[config.mk]
export PLATFORM = asap7
export DESIGN_NAME = mmio_bus_bridge
export DESIGN_NICKNAME = d
export VERILOG_FILES = /design/src/rtl/mmio_bus_pkg.sv /design/src/rtl/mmio_addr_decoder.sv /design/src/rtl/mmio_bus_bridge.sv
export SDC_FILE = /design/constraint.sdc
export NUM_CORES = 1
export LEC_CHECK = 0
export BUFFER_PORTS_ARGS = -buffer_cell BUFx2_ASAP7_75t_R
export CORE_UTILIZATION = 45
export CORNER = TC
export CTS_CLUSTER_DIAMETER = 10
export DETAILED_ROUTE_END_ITERATION = 7
export GPL_TIMING_DRIVEN = 0
export PLACE_DENSITY = 0.75
export SYNTH_ARGS = -nofsm -noshare
export SYNTH_HDL_FRONTEND = slang
export SYNTH_SLANG_ARGS = --single-unit
[constraint.sdc]
# times in ps, capacitances in fF
create_clock -name clk -period 615 [get_ports clk]
set_input_delay 92.25 -clock clk [delete_from_list [all_inputs] [get_ports clk]]
set_output_delay 92.25 -clock clk [all_outputs]
set_load 1 [all_outputs]
[src/rtl/mmio_bus_pkg.sv]
// mmio_bus_pkg: shared definitions for the MMIO bus bridge.
//   - wlen_e  : CPU transfer-length codes carried on WLEN
//   - state_e : bridge sequencing states
//   - DEF_REGION_BASE / DEF_REGION_SIZE : default five-slave address map
//     (cache, LED, VGA, VGA ctrl, keyboard), slave i at [i*32 +: 32]
package mmio_bus_pkg;

  typedef enum logic [1:0] {
    WLEN_RD32 = 2'b00,
    WLEN_WR8  = 2'b01,
    WLEN_WR16 = 2'b10,
    WLEN_WR32 = 2'b11
  } wlen_e;

  typedef enum logic [2:0] {
    ST_IDLE    = 3'd0,
    ST_RD_BEAT = 3'd1,
    ST_RMW_RD  = 3'd2,
    ST_WR_BEAT = 3'd3,
    ST_ERR     = 3'd4
  } state_e;

  localparam int DEF_NUM_SLAVES = 5;
  localparam int DEF_ADDR_W     = 32;

  // Index 0 sits in the least significant word.
  localparam logic [DEF_NUM_SLAVES*DEF_ADDR_W-1:0] DEF_REGION_BASE = {
    32'h0008_12D4,  // keyboard
    32'h0008_12C4,  // VGA ctrl
    32'h0008_0004,  // VGA
    32'h0008_0000,  // LED
    32'h0000_0000   // cache
  };

  localparam logic [DEF_NUM_SLAVES*DEF_ADDR_W-1:0] DEF_REGION_SIZE = {
    32'h0000_0010,
    32'h0000_0010,
    32'h0000_12C0,
    32'h0000_0004,
    32'h0008_0000
  };

endpackage

[src/rtl/mmio_addr_decoder.sv]
// mmio_addr_decoder: combinational region lookup for the bus bridge.
// Ports:
//   addr_i   in  ADDR_W      byte address to decode
//   hit_o    out 1           address falls in some region
//   sel_o    out NUM_SLAVES  one-hot select of the winning region
//   idx_o    out IDX_W       index of the winning region
//   offset_o out ADDR_W      address relative to the winning region base
module mmio_addr_decoder
  import mmio_bus_pkg::*;
#(
  parameter int NUM_SLAVES = DEF_NUM_SLAVES,
  parameter int ADDR_W     = DEF_ADDR_W,
  parameter int IDX_W      = 3,
  parameter logic [NUM_SLAVES*ADDR_W-1:0] REGION_BASE = DEF_REGION_BASE,
  parameter logic [NUM_SLAVES*ADDR_W-1:0] REGION_SIZE = DEF_REGION_SIZE
) (
  input  logic [ADDR_W-1:0]     addr_i,
  output logic                  hit_o,
  output logic [NUM_SLAVES-1:0] sel_o,
  output logic [IDX_W-1:0]      idx_o,
  output logic [ADDR_W-1:0]     offset_o
);

  logic [ADDR_W-1:0] base_w;
  logic [ADDR_W-1:0] size_w;

  // Scan from the highest index down so the lowest matching index is the
  // last one written and therefore wins on overlap. The compare uses
  // (addr - base) < size so a region ending at the top of the address
  // space does not overflow.
  always_comb begin
    hit_o    = 1'b0;
    sel_o    = '0;
    idx_o    = '0;
    offset_o = '0;
    base_w   = '0;
    size_w   = '0;
    for (int i = NUM_SLAVES - 1; i >= 0; i--) begin
      base_w = REGION_BASE[i*ADDR_W +: ADDR_W];
      size_w = REGION_SIZE[i*ADDR_W +: ADDR_W];
      if ((addr_i >= base_w) && ((addr_i - base_w) < size_w)) begin
        hit_o    = 1'b1;
        sel_o    = '0;
        sel_o[i] = 1'b1;
        idx_o    = IDX_W'(i);
        offset_o = addr_i - base_w;
      end
    end
  end

endmodule

[src/rtl/mmio_bus_bridge.sv]
// mmio_bus_bridge: single-outstanding CPU-to-slave MMIO bridge.
// Accepts RD32/WR8/WR16/WR32 requests, decodes them to one slave region and
// issues LANE_W-wide beats with per-slave wait states and a per-beat timeout.
// Ports:
//   clk, reset_n           clock / asynchronous active-low reset
//   address, wdata, WLEN   CPU request (WLEN: 00 RD32 01 WR8 10 WR16 11 WR32)
//   EN_N                   request strobe (active low, sampled in IDLE)
//   READY, rdata, err      bridge idle, read data, last request failed
//   s_en, s_wen            one-hot slave select, beat write strobe
//   s_addr, s_wdata        region-local beat address, beat write data
//   s_rdata, s_ready       flattened slave read data, per-slave acknowledge
module mmio_bus_bridge
  import mmio_bus_pkg::*;
#(
  parameter int NUM_SLAVES = DEF_NUM_SLAVES,
  parameter int ADDR_W     = DEF_ADDR_W,
  parameter int DATA_W     = 32,
  parameter int LANE_W     = 16,
  parameter logic [NUM_SLAVES*ADDR_W-1:0] REGION_BASE = DEF_REGION_BASE,
  parameter logic [NUM_SLAVES*ADDR_W-1:0] REGION_SIZE = DEF_REGION_SIZE,
  parameter int TIMEOUT    = 255
) (
  input  logic                         clk,
  input  logic                         reset_n,
  input  logic [ADDR_W-1:0]            address,
  input  logic [DATA_W-1:0]            wdata,
  input  logic [1:0]                   WLEN,
  input  logic                         EN_N,
  output logic                         READY,
  output logic [DATA_W-1:0]            rdata,
  output logic                         err,
  output logic [NUM_SLAVES-1:0]        s_en,
  output logic                         s_wen,
  output logic [ADDR_W-1:0]            s_addr,
  output logic [LANE_W-1:0]            s_wdata,
  input  logic [NUM_SLAVES*LANE_W-1:0] s_rdata,
  input  logic [NUM_SLAVES-1:0]        s_ready
);

  localparam int BEATS = DATA_W / LANE_W;
  localparam int BW    = (BEATS > 1) ? $clog2(BEATS) : 1;
  localparam int IDX_W = (NUM_SLAVES > 1) ? $clog2(NUM_SLAVES) : 1;
  localparam int TW    = (TIMEOUT > 1) ? $clog2(TIMEOUT + 1) : 1;
  localparam logic [TW-1:0] TMO_LAST  = TW'((TIMEOUT > 0) ? TIMEOUT - 1 : 0);
  localparam logic [BW-1:0] BEAT_LAST = BW'(BEATS - 1);

  state_e                  state_q, state_d;
  logic                    ready_q, ready_d;
  logic                    err_q, err_d;
  logic [DATA_W-1:0]       rdata_q, rdata_d;
  logic [ADDR_W-1:0]       off_q, off_d;
  logic [DATA_W-1:0]       wdata_q, wdata_d;
  wlen_e                   wlen_q, wlen_d;
  logic [NUM_SLAVES-1:0]   sel_q, sel_d;
  logic [IDX_W-1:0]        idx_q, idx_d;
  logic [BW-1:0]           beat_q, beat_d;
  logic [TW-1:0]           tmo_q, tmo_d;
  logic [LANE_W-1:0]       lane_q, lane_d;
  logic                    bhi_q, bhi_d;

  logic                    dec_hit;
  logic [NUM_SLAVES-1:0]   dec_sel;
  logic [IDX_W-1:0]        dec_idx;
  logic [ADDR_W-1:0]       dec_off;

  logic                    ack;
  logic                    last_beat;
  logic [LANE_W-1:0]       lane_rd;
  logic [LANE_W-1:0]       merged;
  logic [LANE_W-1:0]       wr_lane;
  logic [ADDR_W-1:0]       beat_addr;

  mmio_addr_decoder #(
    .NUM_SLAVES (NUM_SLAVES),
    .ADDR_W     (ADDR_W),
    .IDX_W      (IDX_W),
    .REGION_BASE(REGION_BASE),
    .REGION_SIZE(REGION_SIZE)
  ) u_dec (
    .addr_i  (address),
    .hit_o   (dec_hit),
    .sel_o   (dec_sel),
    .idx_o   (dec_idx),
    .offset_o(dec_off)
  );

  always_ff @(posedge clk or negedge reset_n) begin
    if (!reset_n) begin
      state_q <= ST_IDLE;
      ready_q <= 1'b1;
      err_q   <= 1'b0;
      rdata_q <= '0;
      off_q   <= '0;
      wdata_q <= '0;
      wlen_q  <= WLEN_RD32;
      sel_q   <= '0;
      idx_q   <= '0;
      beat_q  <= '0;
      tmo_q   <= '0;
      lane_q  <= '0;
      bhi_q   <= 1'b0;
    end else begin
      state_q <= state_d;
      ready_q <= ready_d;
      err_q   <= err_d;
      rdata_q <= rdata_d;
      off_q   <= off_d;
      wdata_q <= wdata_d;
      wlen_q  <= wlen_d;
      sel_q   <= sel_d;
      idx_q   <= idx_d;
      beat_q  <= beat_d;
      tmo_q   <= tmo_d;
      lane_q  <= lane_d;
      bhi_q   <= bhi_d;
    end
  end

  always_comb begin
    state_d = state_q;
    ready_d = ready_q;
    err_d   = err_q;
    rdata_d = rdata_q;
    off_d   = off_q;
    wdata_d = wdata_q;
    wlen_d  = wlen_q;
    sel_d   = sel_q;
    idx_d   = idx_q;
    beat_d  = beat_q;
    tmo_d   = tmo_q;
    lane_d  = lane_q;
    bhi_d   = bhi_q;
    s_en    = '0;
    s_wen   = 1'b0;
    s_addr  = '0;
    s_wdata = '0;

    ack       = |(sel_q & s_ready);
    lane_rd   = s_rdata[idx_q*LANE_W +: LANE_W];
    beat_addr = off_q + ADDR_W'(beat_q) * ADDR_W'(LANE_W / 8);
    last_beat = ((wlen_q == WLEN_RD32) || (wlen_q == WLEN_WR32)) ?
                (beat_q == BEAT_LAST) : 1'b1;

    // Byte write: keep the lane read back in RMW_RD, replace the addressed byte.
    merged = lane_q;
    merged[bhi_q*8 +: 8] = wdata_q[7:0];

    case (wlen_q)
      WLEN_WR8:  wr_lane = merged;
      WLEN_WR16: wr_lane = wdata_q[LANE_W-1:0];
      default:   wr_lane = wdata_q[beat_q*LANE_W +: LANE_W];
    endcase

    case (state_q)
      ST_IDLE: begin
        if (!EN_N) begin
          off_d   = {dec_off[ADDR_W-1:1], 1'b0};
          bhi_d   = address[0];
          wdata_d = wdata;
          wlen_d  = wlen_e'(WLEN);
          sel_d   = dec_sel;
          idx_d   = dec_idx;
          beat_d  = '0;
          tmo_d   = '0;
          ready_d = 1'b0;
          err_d   = 1'b0;
          if (!dec_hit) begin
            state_d = ST_ERR;
          end else begin
            case (wlen_e'(WLEN))
              WLEN_RD32: state_d = ST_RD_BEAT;
              WLEN_WR8:  state_d = ST_RMW_RD;
              default:   state_d = ST_WR_BEAT;
            endcase
          end
        end
      end

      ST_RD_BEAT, ST_RMW_RD, ST_WR_BEAT: begin
        s_en   = sel_q;
        s_addr = beat_addr;
        if (state_q == ST_WR_BEAT) begin
          s_wen   = 1'b1;
          s_wdata = wr_lane;
        end
        if (ack) begin
          tmo_d = '0;
          if (state_q == ST_RMW_RD) begin
            lane_d  = lane_rd;
            state_d = ST_WR_BEAT;
          end else begin
            if (state_q == ST_RD_BEAT) begin
              rdata_d[beat_q*LANE_W +: LANE_W] = lane_rd;
            end
            if (last_beat) begin
              state_d = ST_IDLE;
              ready_d = 1'b1;
            end else begin
              beat_d = beat_q + 1'b1;
            end
          end
        end else if (TIMEOUT != 0) begin
          // tmo_q counts non-ready cycles already elapsed in this beat.
          if (tmo_q == TMO_LAST) begin
            state_d = ST_ERR;
          end else begin
            tmo_d = tmo_q + 1'b1;
          end
        end
      end

      ST_ERR: begin
        state_d = ST_IDLE;
        ready_d = 1'b1;
        err_d   = 1'b1;
      end

      default: begin
        state_d = ST_IDLE;
        ready_d = 1'b1;
      end
    endcase
  end

  assign READY = ready_q;
  assign rdata = rdata_q;
  assign err   = err_q;

endmodule

Yosys cells after proc, flatten, opt, wreduce, memory -nomap -nowiden
Cells that the tools add are included.
Cells by class
  bitwise gates (word level): 3
  reductions and logical operators: 20
  equality and inequality tests: 17
  $lt $le $gt $ge: 9
  muxes and demuxes: 52
  add/subtract/negate cells: 9
  shifts and indexed selects: 6
Operators by type and width (count)
  two-way mux 32 bit: 6
  >= comparator 32 x 20 -> 1 bit (second input constant): 4
  subtractor 32 x 20 -> 32 bit (second input constant): 4
  indexed part select 80 x 8 -> 16 bit: 1
  < comparator 32 x 5 -> 1 bit (second input constant): 2
  negator 4 -> 34 bit: 1
  negator 5 -> 34 bit: 1
  variable shift 16 x 34 -> 32 bit (first input constant): 1
  variable shift 8 x 34 -> 16 bit (first input constant): 1
  indexed part select 16 x 34 -> 32 bit: 1
  indexed part select 8 x 34 -> 16 bit: 1
  two-way mux 3 bit: 11
  adder 32 x 2 -> 32 bit: 1
  bitwise mux 32 bit: 1
  < comparator 32 x 13 -> 1 bit (second input constant): 1
  < comparator 32 x 20 -> 1 bit (second input constant): 1
  < comparator 32 x 3 -> 1 bit (second input constant): 1
  two-way mux 16 bit: 2
  case mux 16 bit (2 select lines): 1
  indexed part select 32 x 6 -> 16 bit: 1
  two-way mux 5 bit: 6
  two-way mux 8 bit: 3
  bitwise mux 16 bit: 1
  case mux 8 bit (2 select lines): 1
  28 further kinds: 62
Word-level totals
  register bits: 136
  word-level logic and storage cells: 129
  output and inout bits: 88
  bits of input ports: 154

Logic depth before layout (Yosys ltp)
Gate-level depths: netlist of run 1.
  depth in word-level cells: 11
  mapped depth: 12
  mapped depth without buffers: 9

Modules after synthesis
From an unflattened synthesis of run 1, not the netlist that was laid out.
Unflattened totals
  cell total of the unflattened synthesis: 1221
  area total of the unflattened synthesis: 153.163 um^2
Modules (own cells, without submodules)
  mmio_bus_bridge: times used 1, cells each 907, area each 122.093 um^2, seq. area each 51.555 um^2
  mmio_addr_decoder: times used 1, cells each 314, area each 31.070 um^2, seq. area each 0.000 um^2

Worst setup path after synthesis of run 1
Ideal clock, no wire load.
  kind: register to output
  start point: register off_q[1]
  end point: output port s_addr[18]
  path buffers: 0
  setup slack: 88.4 ps
  required time: 522.8 ps
  cell stages (with the launch flop): 10
  data arrival time: 434.3 ps
  cells stage by stage: DFFASRHQNx1 -> OR5x1 -> OR3x1 -> OR4x1 -> OR3x1 -> OR2x2 -> OR4x1 -> OR3x1 -> XNOR2x1 -> AND2x2
On the way
  longest elaborated chain between the ends: 2
Ends and longest elaborated chain
  start: declaration: line mmio_bus_bridge.sv:51  | logic [ADDR_W-1:0] off_q, off_d;
  start signal: assignment: line mmio_bus_bridge.sv:93  | off_q <= '0;
  start signal: assignment: line mmio_bus_bridge.sv:107  | off_q <= off_d;
  adder 32 x 2 -> 32 bit: line mmio_bus_bridge.sv:140  | beat_addr = off_q + ADDR_W'(beat_q) * ADDR_W'(LANE_W / 8);
  two-way mux 32 bit: line mmio_bus_bridge.sv:154  | case (state_q)
  end: declaration: line mmio_bus_bridge.sv:34  | output logic [ADDR_W-1:0] s_addr,
Every way passes these cells.

Worst setup path in the final report of run 1
  start point: register beat_q
  end point: output port s_addr[18]
On the way
  longest elaborated chain between the ends: 2
Ends and longest elaborated chain
  start: declaration: line mmio_bus_bridge.sv:56  | logic [BW-1:0] beat_q, beat_d;
  start signal: assignment: line mmio_bus_bridge.sv:112  | beat_q <= beat_d;
  adder 32 x 2 -> 32 bit: line mmio_bus_bridge.sv:140
  two-way mux 32 bit: line mmio_bus_bridge.sv:154
Every way passes these cells.

==> results of run 1 <==
-- layer usage --
| layer | part of all wire, % | GRT usage, % | vias up |
|---|---|---|---|
| M1 | - | - | 4061 |
| M2 | 34 | 26.0 | 5789 |
| M3 | 47 | 22.0 | 824 |
| M4 | 12 | 2.97 | 215 |
| M5 | 7.6 | 4.87 | 2 |
| M6 | 0 | 0 | 0 |
| M7 | 0 | 0 | - |
-- repair_timing --
| action | 4_1_cts | 5_1_grt |
|---|---|---|
| endpoints found under the setup margin | 4 | 2 |
| setup buffers | 8 | 0 |
| pin swaps | 3 | 2 |
| hold buffers | 0 | 0 |
-- metrics by stage --
stage	utilization, %	cell area (um2)
after floorplan	-	132
after global placement	55.0	151
after detailed placement	55.4	152
after CTS	57.5	158
after global routing	57.5	158
final	57.5	158
-- sequential cells by signal (all words and copies together), names as in the netlist, 2 cells and up --
signal,cells
lane_q,16
tmo_q,8
sel_q,5
idx_q,2
state_q,3
wlen_q,2
off_q,18
wdata_q,32
rdata,32
-- placed cells by master (no fill, tap or decap), types with 25 or more instances in the layout --
cell type    synthesis  layout
BUFx2               73     285
DFFASRHQNx1        122     122
TIEHIx1              1     122
INVx1              118     118
AO21x1             104     104
NAND2x1             66      66
AND2x2              64      64
AOI21x1             59      59
AND3x1              57      57
NOR2x1              55      55
OA21x2              41      41
OA211x2             41      41
OR3x1               39      39
OR2x2               27      27
OAI21x1             25      25
-- worst register-to-register path, delay by kind of cell (launching register included) --
family,cells,stage delay [ps]
AO/OA/AOI/OAI,3,119
AND/OR/NAND/NOR,3,92
buffers and inverters,2,82
flip-flops,1,78
-- cells by family after synthesis --
family                     count (synthesis)  synth area share (%)
buffers and inverters                    196                  8.76
AOI/OAI and AO/OA                        312                  27.2
other                                      2                0.0692
xor gates and xnor gates                  13                  1.66
adders and majority gates                  1                 0.104
and+or+nand+nor                          355                  25.6
DFF                                      122                  36.6
-- where the power goes --
| part | switching, mW | internal (mW) | total (mW) | leakage [nW] |
|---|---|---|---|---|
| sequential | 0.0119 | 0.184 | 0.196 | 20.8 |
| clock | 0.107 | 0.151 | 0.258 | 7.53 |
| combinational | 0.0723 | 0.0638 | 0.136 | 99.8 |
| total | 0.191 | 0.399 | 0.590 | 128 |
-- layout make-up --
cell class | instances | area, um2
buffer | 78 | 5.90
timing repair buffer | 222 | 17.1
tie | 135 | 5.90
fill | 1556 | 117
clock buffer | 22 | 4.26
tap | 122 | 3.56
inverter | 118 | 5.16
multi-input combinational | 681 | 69.0
clock inverter | 10 | 0.977
sequential | 122 | 46.2
-- worst paths after layout --
path / endpoint / slack, ps / cells past startpoint
max in group asynchronous: READY / 474 / 2
hold / removal: wdata_q[12] / 22 / 1
hold reg to reg: lane_q[8] / 57 / 1
setup / recovery: s_addr[18] / 15 / 10
setup reg to reg: rdata[30] / 226 / 8
min in group clk: wdata_q[5] / 30 / 2
==> metrics, run 1 <==
status completed; count leader, synth DFFASRHQNx1; Seq/Total Area, Yosys a little over a third; fin nets 1529; Worst Setup End Kind primary output; setup_tns 0 ps; vias post-DR about 11k; asr flop ratio synth 100%; Avg Cell Area, Syn between 0.1 and 0.15 um2; Synth Register Bits 122; Detailed Place HPWL 2720 um; Ant. Diodes 0; CTS H-Tree Depth 4; CTS Root Cell BUFx4; area growth from synthesis to layout 25.1%; Synth area leaders DFFASRHQNx1 (37%), AO21x1 (7.2%), AOI21x1 (5.4%); power per standard cell area 3730 mW/mm2; critical path's slowest cell DFFASRHQNx1; CTS Buf Count 17; TritonCTS clock tree built; Synth Warn # 1; WL final 3360 um; clock buffer depth 2; crit-path max FO 5; Place WS 43.9 ps; 1st-pass router iterations 4; Crit path max-delay family simple AND/OR/NAND/NOR gates; Worst Skew about 6.1 ps; M4 WL 397 um; fin cells 1510; Worst-Margin Slew around 110 ps; # port buffers approximately 210; largest net degree at the start of global routing 51; top post-synthesis cells by count DFFASRHQNx1 (122), INVx1 (118), AO21x1 (104); Slew headroom 64.7%; Tmin final 600 ps; Cells after DPL ~1.5k; Synth top area share 36.6%; Crit path top cell by count OR3x1; share of post-route cells with drive strength above 1 a little under two fifths; # IOs roughly 240; full die area approximately 350 um2; first-pass GRT wire length 5070 um; Core ar. between 200 and 300 um2; # rows just over 60; post-route ant nets 0; cell taking the most area after synthesis DFFASRHQNx1; max-slew violations 0; PnR worst setup slack between 10 and 15 ps; peak supply drop 0.00286 V; worst path required time 523 ps; Clock Latency Late Sink 84 ps; Tightest Hold Check Type in2async; Routed WL per cell 2.22 um; DRC viols 0; Final Hold Slack 22.2 ps; chip width about 19 um; critical path launch point beat_q; Mapped Cells 1001; Vias/cell 7.21; Hold Vio Cnt, Final 0; die height roughly 19 um; Post-Syn Area 126 um2; nature of the critical path startpoint flop; cts repair resizes 0; RSZ-0062 raised after global routing false; delay of the slowest critical-path stage 64 ps; WP data arrival 508 ps; vias in the first global route around 10k; wire length on M2 1140 um; GRT Util Overall a little under an eighth; total gr overflow 0; Synth cell types 41; type of the worst setup path reg2out; Top FF cell, synth DFFASRHQNx1; clock sink count roughly 120; DR iter-0 viols 299; Final Cycle Share 97.6%; starting density of the core 46.0%; fmax roughly 1.7 GHz; Setup-failing EPs final 0; Reg-to-Reg Start sel_q[4]; Max-Cap Viols 0; M3 WL roughly 1600 um; CP Buf/Inv Count 1; gpl congestion 0.581; static leakage 128 nW; clk slew on worst S/H paths roughly 15 ps; Pwr Total about 0.59 mW; CP cell instances OR5x1 -> OR3x1 -> OR4x1 -> OR3x1 -> OR2x2 -> OR4x1 -> OR3x1 -> XNOR2x1 -> AND2x2 -> BUFx2
(Power assumes the default switching activity.)
==> run 2: changes to the inputs <==
==> constraint.sdc (replaced) <==
# times in ps, capacitances in fF
create_clock -name clk -period 615 [get_ports clk]
set_input_delay 61.5 -clock clk [delete_from_list [all_inputs] [get_ports clk]]
set_output_delay 61.5 -clock clk [all_outputs]
set_load 1 [all_outputs]
==> metrics, run 2 (synthesis gave the netlist of run 1 again) <==
Final Hold Slack 4.67 ps (-17.5 ps); # rows 61 (unchanged); clock buffer depth 2 (unchanged); die height 18.8 um (unchanged); most frequent cells in the layout BUFx2 (315), DFFASRHQNx1 (122), TIEHIx1 (122); Worst-Margin Slew 112 ps (-0.892 ps); Tightest Hold Check Type in2reg; Sw Ratio 32.4% (about the same); total net switching power 0.192 mW (+0.75%); worst reg2reg path depth 8 (unchanged); fin cells 1538 (+1.9%); power per standard cell area 3710 mW/mm2 (-0.62%); full die area 352 um2 (unchanged); CTS Root Cell BUFx4; clock sink count 122 (unchanged); sequential fraction of design power 33.0% (-0.2 points); Tmin final 601 ps (+1.11 ps); Slew headroom 65.0% (+0.28 points); chip width 18.8 um (unchanged); nature of the critical path startpoint flop; peak supply drop 0.00288 V (+0.74%); placed cell area 152 um2 (unchanged); Setup-failing EPs final 0 (unchanged); worst hold path depth 3; GRT Util Overall 11.4% (+0.072 points); first-pass GRT wire length 5110 um (+0.81%); PnR worst setup slack 13.9 ps (-1.11 ps); critical path's slowest cell DFFASRHQNx1; Vias/cell 7.12 (-1.2%); Place WS 74.6 ps (+30.8 ps); WP data arrival 540 ps (+32 ps); gpl congestion 0.581 (unchanged); post-route cell area 160 um2 (+1.3%); type of the worst setup path reg2out; share of post-route cells with drive strength above 1 39.5% (+1.3 points); RSZ-0062 raised after global routing false; Worst Setup End Kind primary output; fin nets 1557 (+1.8%); final core occ 58.3% (+0.74 points); clock share of power 43.5% (-0.2 points); DR iter-0 viols 331 (+11%); 1st-pass router iterations 4 (unchanged); vias in the first global route 10.2k (+1.3%); DRC viols 0 (unchanged); Critical Path Stages 10 (unchanged); Crit path max-delay family simple AND/OR/NAND/NOR gates; CTS H-Tree Depth 4 (unchanged); start point of the worst hold path address[1]; vias post-DR 11.0k (+0.59%); Pwr Total 0.594 mW (+0.65%); worst path required time 554 ps (+31 ps); Routed WL per cell 2.20 um (-1.1%); largest net degree at the start of global routing 51 (unchanged); crit-path max FO 5 (unchanged); Reg-to-Reg Start sel_q[4]; worst reg2reg setup slack 228 ps (+2 ps); CP Buf/Inv Count 1 (unchanged); starting density of the core 46.0% (unchanged); WL final 3380 um (+0.72%); fmax 1.66 GHz (-0.18%); TritonCTS clock tree built; Comb pwr share 23.5% (+0.4 points); Max-Cap Viols 0 (unchanged); max-slew violations 0 (unchanged); R2R Path End rdata[30]; static leakage 130 nW (+1.3%); area growth from synthesis to layout 26.7%; setup_tns 0 ps (unchanged); Cells after DPL 1470 (unchanged); most common cell after layout, fill and taps aside BUFx2; CP cell instances OR5x1 -> OR3x2 -> OR4x1 -> OR3x1 -> OR2x2 -> OR4x1 -> OR3x1 -> XNOR2x1 -> AND2x2 -> BUFx2; Detailed Place HPWL 2720 um (unchanged); Hold Vio Cnt, Final 0 (unchanged); status completed; post-route ant nets 0 (unchanged); Ant. Diodes 0 (unchanged); hold endpoint off_q[1]; Core ar. 275 um2 (unchanged); # port buffers 212 (unchanged); clk slew on worst S/H paths 15 ps (about the same); CTS Buf Count 17 (unchanged); delay of the slowest critical-path stage 64 ps (about the same); # IOs 242 (unchanged); Worst Skew 6.01 ps (-0.0702 ps); Int Pwr 0.401 mW (+0.60%); total gr overflow 0 (unchanged); Clock Latency Late Sink 84 ps (about the same); Final Cycle Share 97.7% (+0.18 points)
## run 2: cell type report
type / instances / area [um2]
clock inverters: 10 / 0.977
well taps: 122 / 3.56
inverters: 118 / 5.16
clock buffers: 22 / 4.26
flip-flops and latches: 122 / 46.2
multi-input cells: 681 / 69.0
plain buffers: 78 / 5.90
fillers: 1534 / 115
repair buffers: 250 / 19.1
tie cells: 135 / 5.90
## run 2: power by group through the flow
stage          clock (mW)  sequential [mW]  combinational [mW]
2_1_floorplan           0            0.197              0.0974
3_3_place_gp            0            0.200               0.131
3_5_place_dp            0            0.199               0.134
4_1_cts             0.260            0.196               0.138
5_1_grt             0.268            0.196               0.146
6_report            0.258            0.196               0.139
## run 2: tightest hold or removal path, cell delays in order
cell and delay, ps:
BUFx2 17, NAND2x1 13, OAI22x1 9
## run 2: layer usage
layer / global-route usage (%) / vias to the layer above / wire, um
M4: 2.94 / 213 / 389
M2: 26.0 / 5809 / 1160
M7: 0 / - / 0
M3: 22.3 / 814 / 1580
M5: 4.87 / 2 / 252
M6: 0 / 0 / 0
M1: - / 4117 / -
## run 2: what timing repair did
item / in CTS / in global routing
hold buffers: 28 / 2
cloned: 0 / 0
endpoints found under the setup margin: 2 / 2
setup buffers: 5 / 1
resized for setup: 0 / 1
pin swaps: 0 / 2
endpoints found under the hold margin: 56 / 2
## run 2: how the worst max path moves through the flow
stage	startpoint	endpoint	slack, ps
floorplan	off_q[1]	s_addr[18]	119
global placement	beat_q	s_addr[18]	79
detailed placement	beat_q	s_addr[18]	75
CTS	off_q[4]	s_addr[18]	11
global route	beat_q	s_addr[18]	0.2
finish	beat_q	s_addr[18]	14
==> run 3: changes to the inputs <==
CORE_UTILIZATION = 30   (was 45)
PLACE_DENSITY = 0.55   (was 0.75)
SYNTH_HIERARCHICAL = 1   (was unset)
SYNTH_MINIMUM_KEEP_SIZE = 0   (was unset)
==> metrics, run 3 <==
status completed; placed cell area 182 um2 (+20%); post-route ant nets 0 (unchanged); Tmin final 489 ps (-112 ps); Routed WL per cell 2.53 um (+15%); Synth Warn # 33 (+32); most frequent cells in the layout BUFx2 (324), DFFASRHQNx1 (136), TIEHIx1 (136); vias in the first global route 11.7k (+15%); Final Cycle Share 79.5% (-18 points); vias post-DR 13.1k (+20%); Worst Setup End Kind primary output; chip width 24.6 um (+31%); first-pass GRT wire length 6700 um (+31%); Post-Syn Area 153 um2 (+21%); Worst-Margin Slew 130 ps (+18.2 ps); Detailed Place HPWL 3610 um (+33%); Critical Path Stages 8 (-2); CTS H-Tree Depth 4 (unchanged); static leakage 153 nW (+18%); DRC viols 0 (unchanged); Slew headroom 59.3% (-5.7 points); wire length on M2 1850 um (+60%); max-slew violations 0 (unchanged); Place WS 83.9 ps (+9.30 ps); WP data arrival 428 ps (-112 ps); worst path required time 554 ps (about the same); total gr overflow 0 (unchanged); PnR worst setup slack 126 ps (+112 ps); setup_tns 0 ps (unchanged); clock buffer depth 2 (unchanged); Reg area 51.6 um2 (+11%); power per standard cell area 6250 mW/mm2 (+69%); CP cell instances OR5x1 -> BUFx6f -> OR4x1 -> BUFx6f -> OR5x1 -> NAND2x1 -> AND3x2 -> BUFx2; most common cell after layout, fill and taps aside BUFx2; Setup Buffers After CTS 0 (-5); Pwr Total 1.19 mW (+100%); # IOs 242 (unchanged); die height 24.6 um (+31%); CTS Buf Count 17 (unchanged); Vias/cell 7.30 (+2.5%); fmax 2.04 GHz (+23%); # rows 83 (+36%); Ant. Diodes 0 (unchanged); M3 WL 2130 um (+35%); Avg Cell Area, Syn 0.125 um2 (-0.63%); cts repair resizes 0 (unchanged); crit-path max FO 10 (+5); GRT Util Overall 8.82% (-2.6 points); area growth from synthesis to layout 23.8%; gpl congestion 0.585 (+0.79%); CTS Root Cell BUFx8; worst hold path depth 2 (-1); Max-Cap Viols 0 (unchanged); worst reg2reg path depth 7 (-1); DR iter-0 viols 282 (-15%); Multi-input gate area 87.7 um2 (+27%); M4 WL 353 um (-9.3%); peak supply drop 0.00318 V (+10%); Tightest Hold Check Type in2reg; largest net degree at the start of global routing 51 (unchanged); Mapped Cells 1220 (+22%); start point of the worst hold path wdata[31]; Worst Skew 6.57 ps (+0.565 ps); Core ar. 505 um2 (+84%); 1st-pass router iterations 4 (unchanged); Clock Latency Late Sink 79 ps (-5 ps); Crit path max-delay family simple AND/OR/NAND/NOR gates; fin nets 1772 (+14%); Reg-to-Reg Start state_q[1]; RSZ-0062 raised after global routing false; critical path's slowest cell DFFASRHQNx1; WL final 4550 um (+35%); Fill cells 2674 (+74%); post-route cell area 190 um2 (+18%); worst reg2reg setup slack 283 ps (+55 ps); starting density of the core 30.3% (-16 points); clk slew on worst S/H paths 13 ps (about the same); # port buffers 227 (+7.1%); TritonCTS clock tree built; nature of the critical path startpoint flop; full die area 605 um2 (+72%); clock sink count 136 (+11%); delay of the slowest critical-path stage 85 ps (+21 ps); Setup-failing EPs final 0 (unchanged); type of the worst setup path reg2out; top routing layer in use M5; Hold Vio Cnt, Final 0 (unchanged); share of post-route cells with drive strength above 1 39.1% (-0.43 points); CP Buf/Inv Count 3 (+2); critical path launch point beat_q
## run 3: cell count changes in the layout (fill, tap and decap cells not counted), sizes merged, moves of 19 or more
| cell | previous run | this run |
|---|---|---|
| AOI21 | 59 | 35 |
| NAND2 | 66 | 94 |
| NOR2 | 55 | 90 |
| OA21 | 41 | 70 |
| OA31 | 1 | 20 |
| OR4 | 16 | 54 |
## run 3: final timing paths
check / to
hold reg to reg: lane_q[10]
setup / recovery: s_addr[29]
max in group asynchronous: off_q[13]
min in group asynchronous: rdata[7]
hold / removal: wdata_q[31]
setup reg to reg: state_q[1]
## run 3: worst reg2reg max path: stages (launching register included)
cell         delay, ps
DFFASRHQNx1         54
BUFx2               34
NAND2x1             22
BUFx2               36
AND2x2              41
AND4x1              60
OR2x2               39
OA31x2              29
## run 3: timing repair
item | in CTS | in global routing
setup endpoints to repair | 0 | 0
endpoints found under the hold margin | 0 | 9
hold buffers | 0 | 3
## run 3: cell type report
type                    instances  area share (%)
clock buffers                  18            2.89
inverters                     133            3.07
multi-input cells             846            46.3
flip-flops and latches        136            27.2
repair buffers                232            9.32
well taps                     166            2.55
plain buffers                 102            4.15
clock inverters                14            1.07
tie cells                     150            3.46
## run 3: where the power goes
group / internal (mW) / switching, mW
sequential: 0.282 / 0.0608
clock: 0.202 / 0.139
combinational: 0.236 / 0.264
## run 3: per-layer routing
metal,vias to the layer above,GRT usage (%)
M6,0,0
M2,7241,21.1
M7,-,0
M5,0,2.96
M4,193,2.28
M1,4877,-
M3,813,16.9
## run 3: metrics by stage
| stage | utilization, % | hold WS (ps) | cells |
|---|---|---|---|
| detailed placement | 36.0 | 57.9 | 1762 |
| finish | 37.6 | 3.97 | 1797 |
| global route | 37.6 | 0.205 | 1797 |
| global placement | 35.8 | 57.5 | 1760 |
| CTS | 37.5 | 0.337 | 1794 |
| floorplan | - | 34.8 | 1367 |
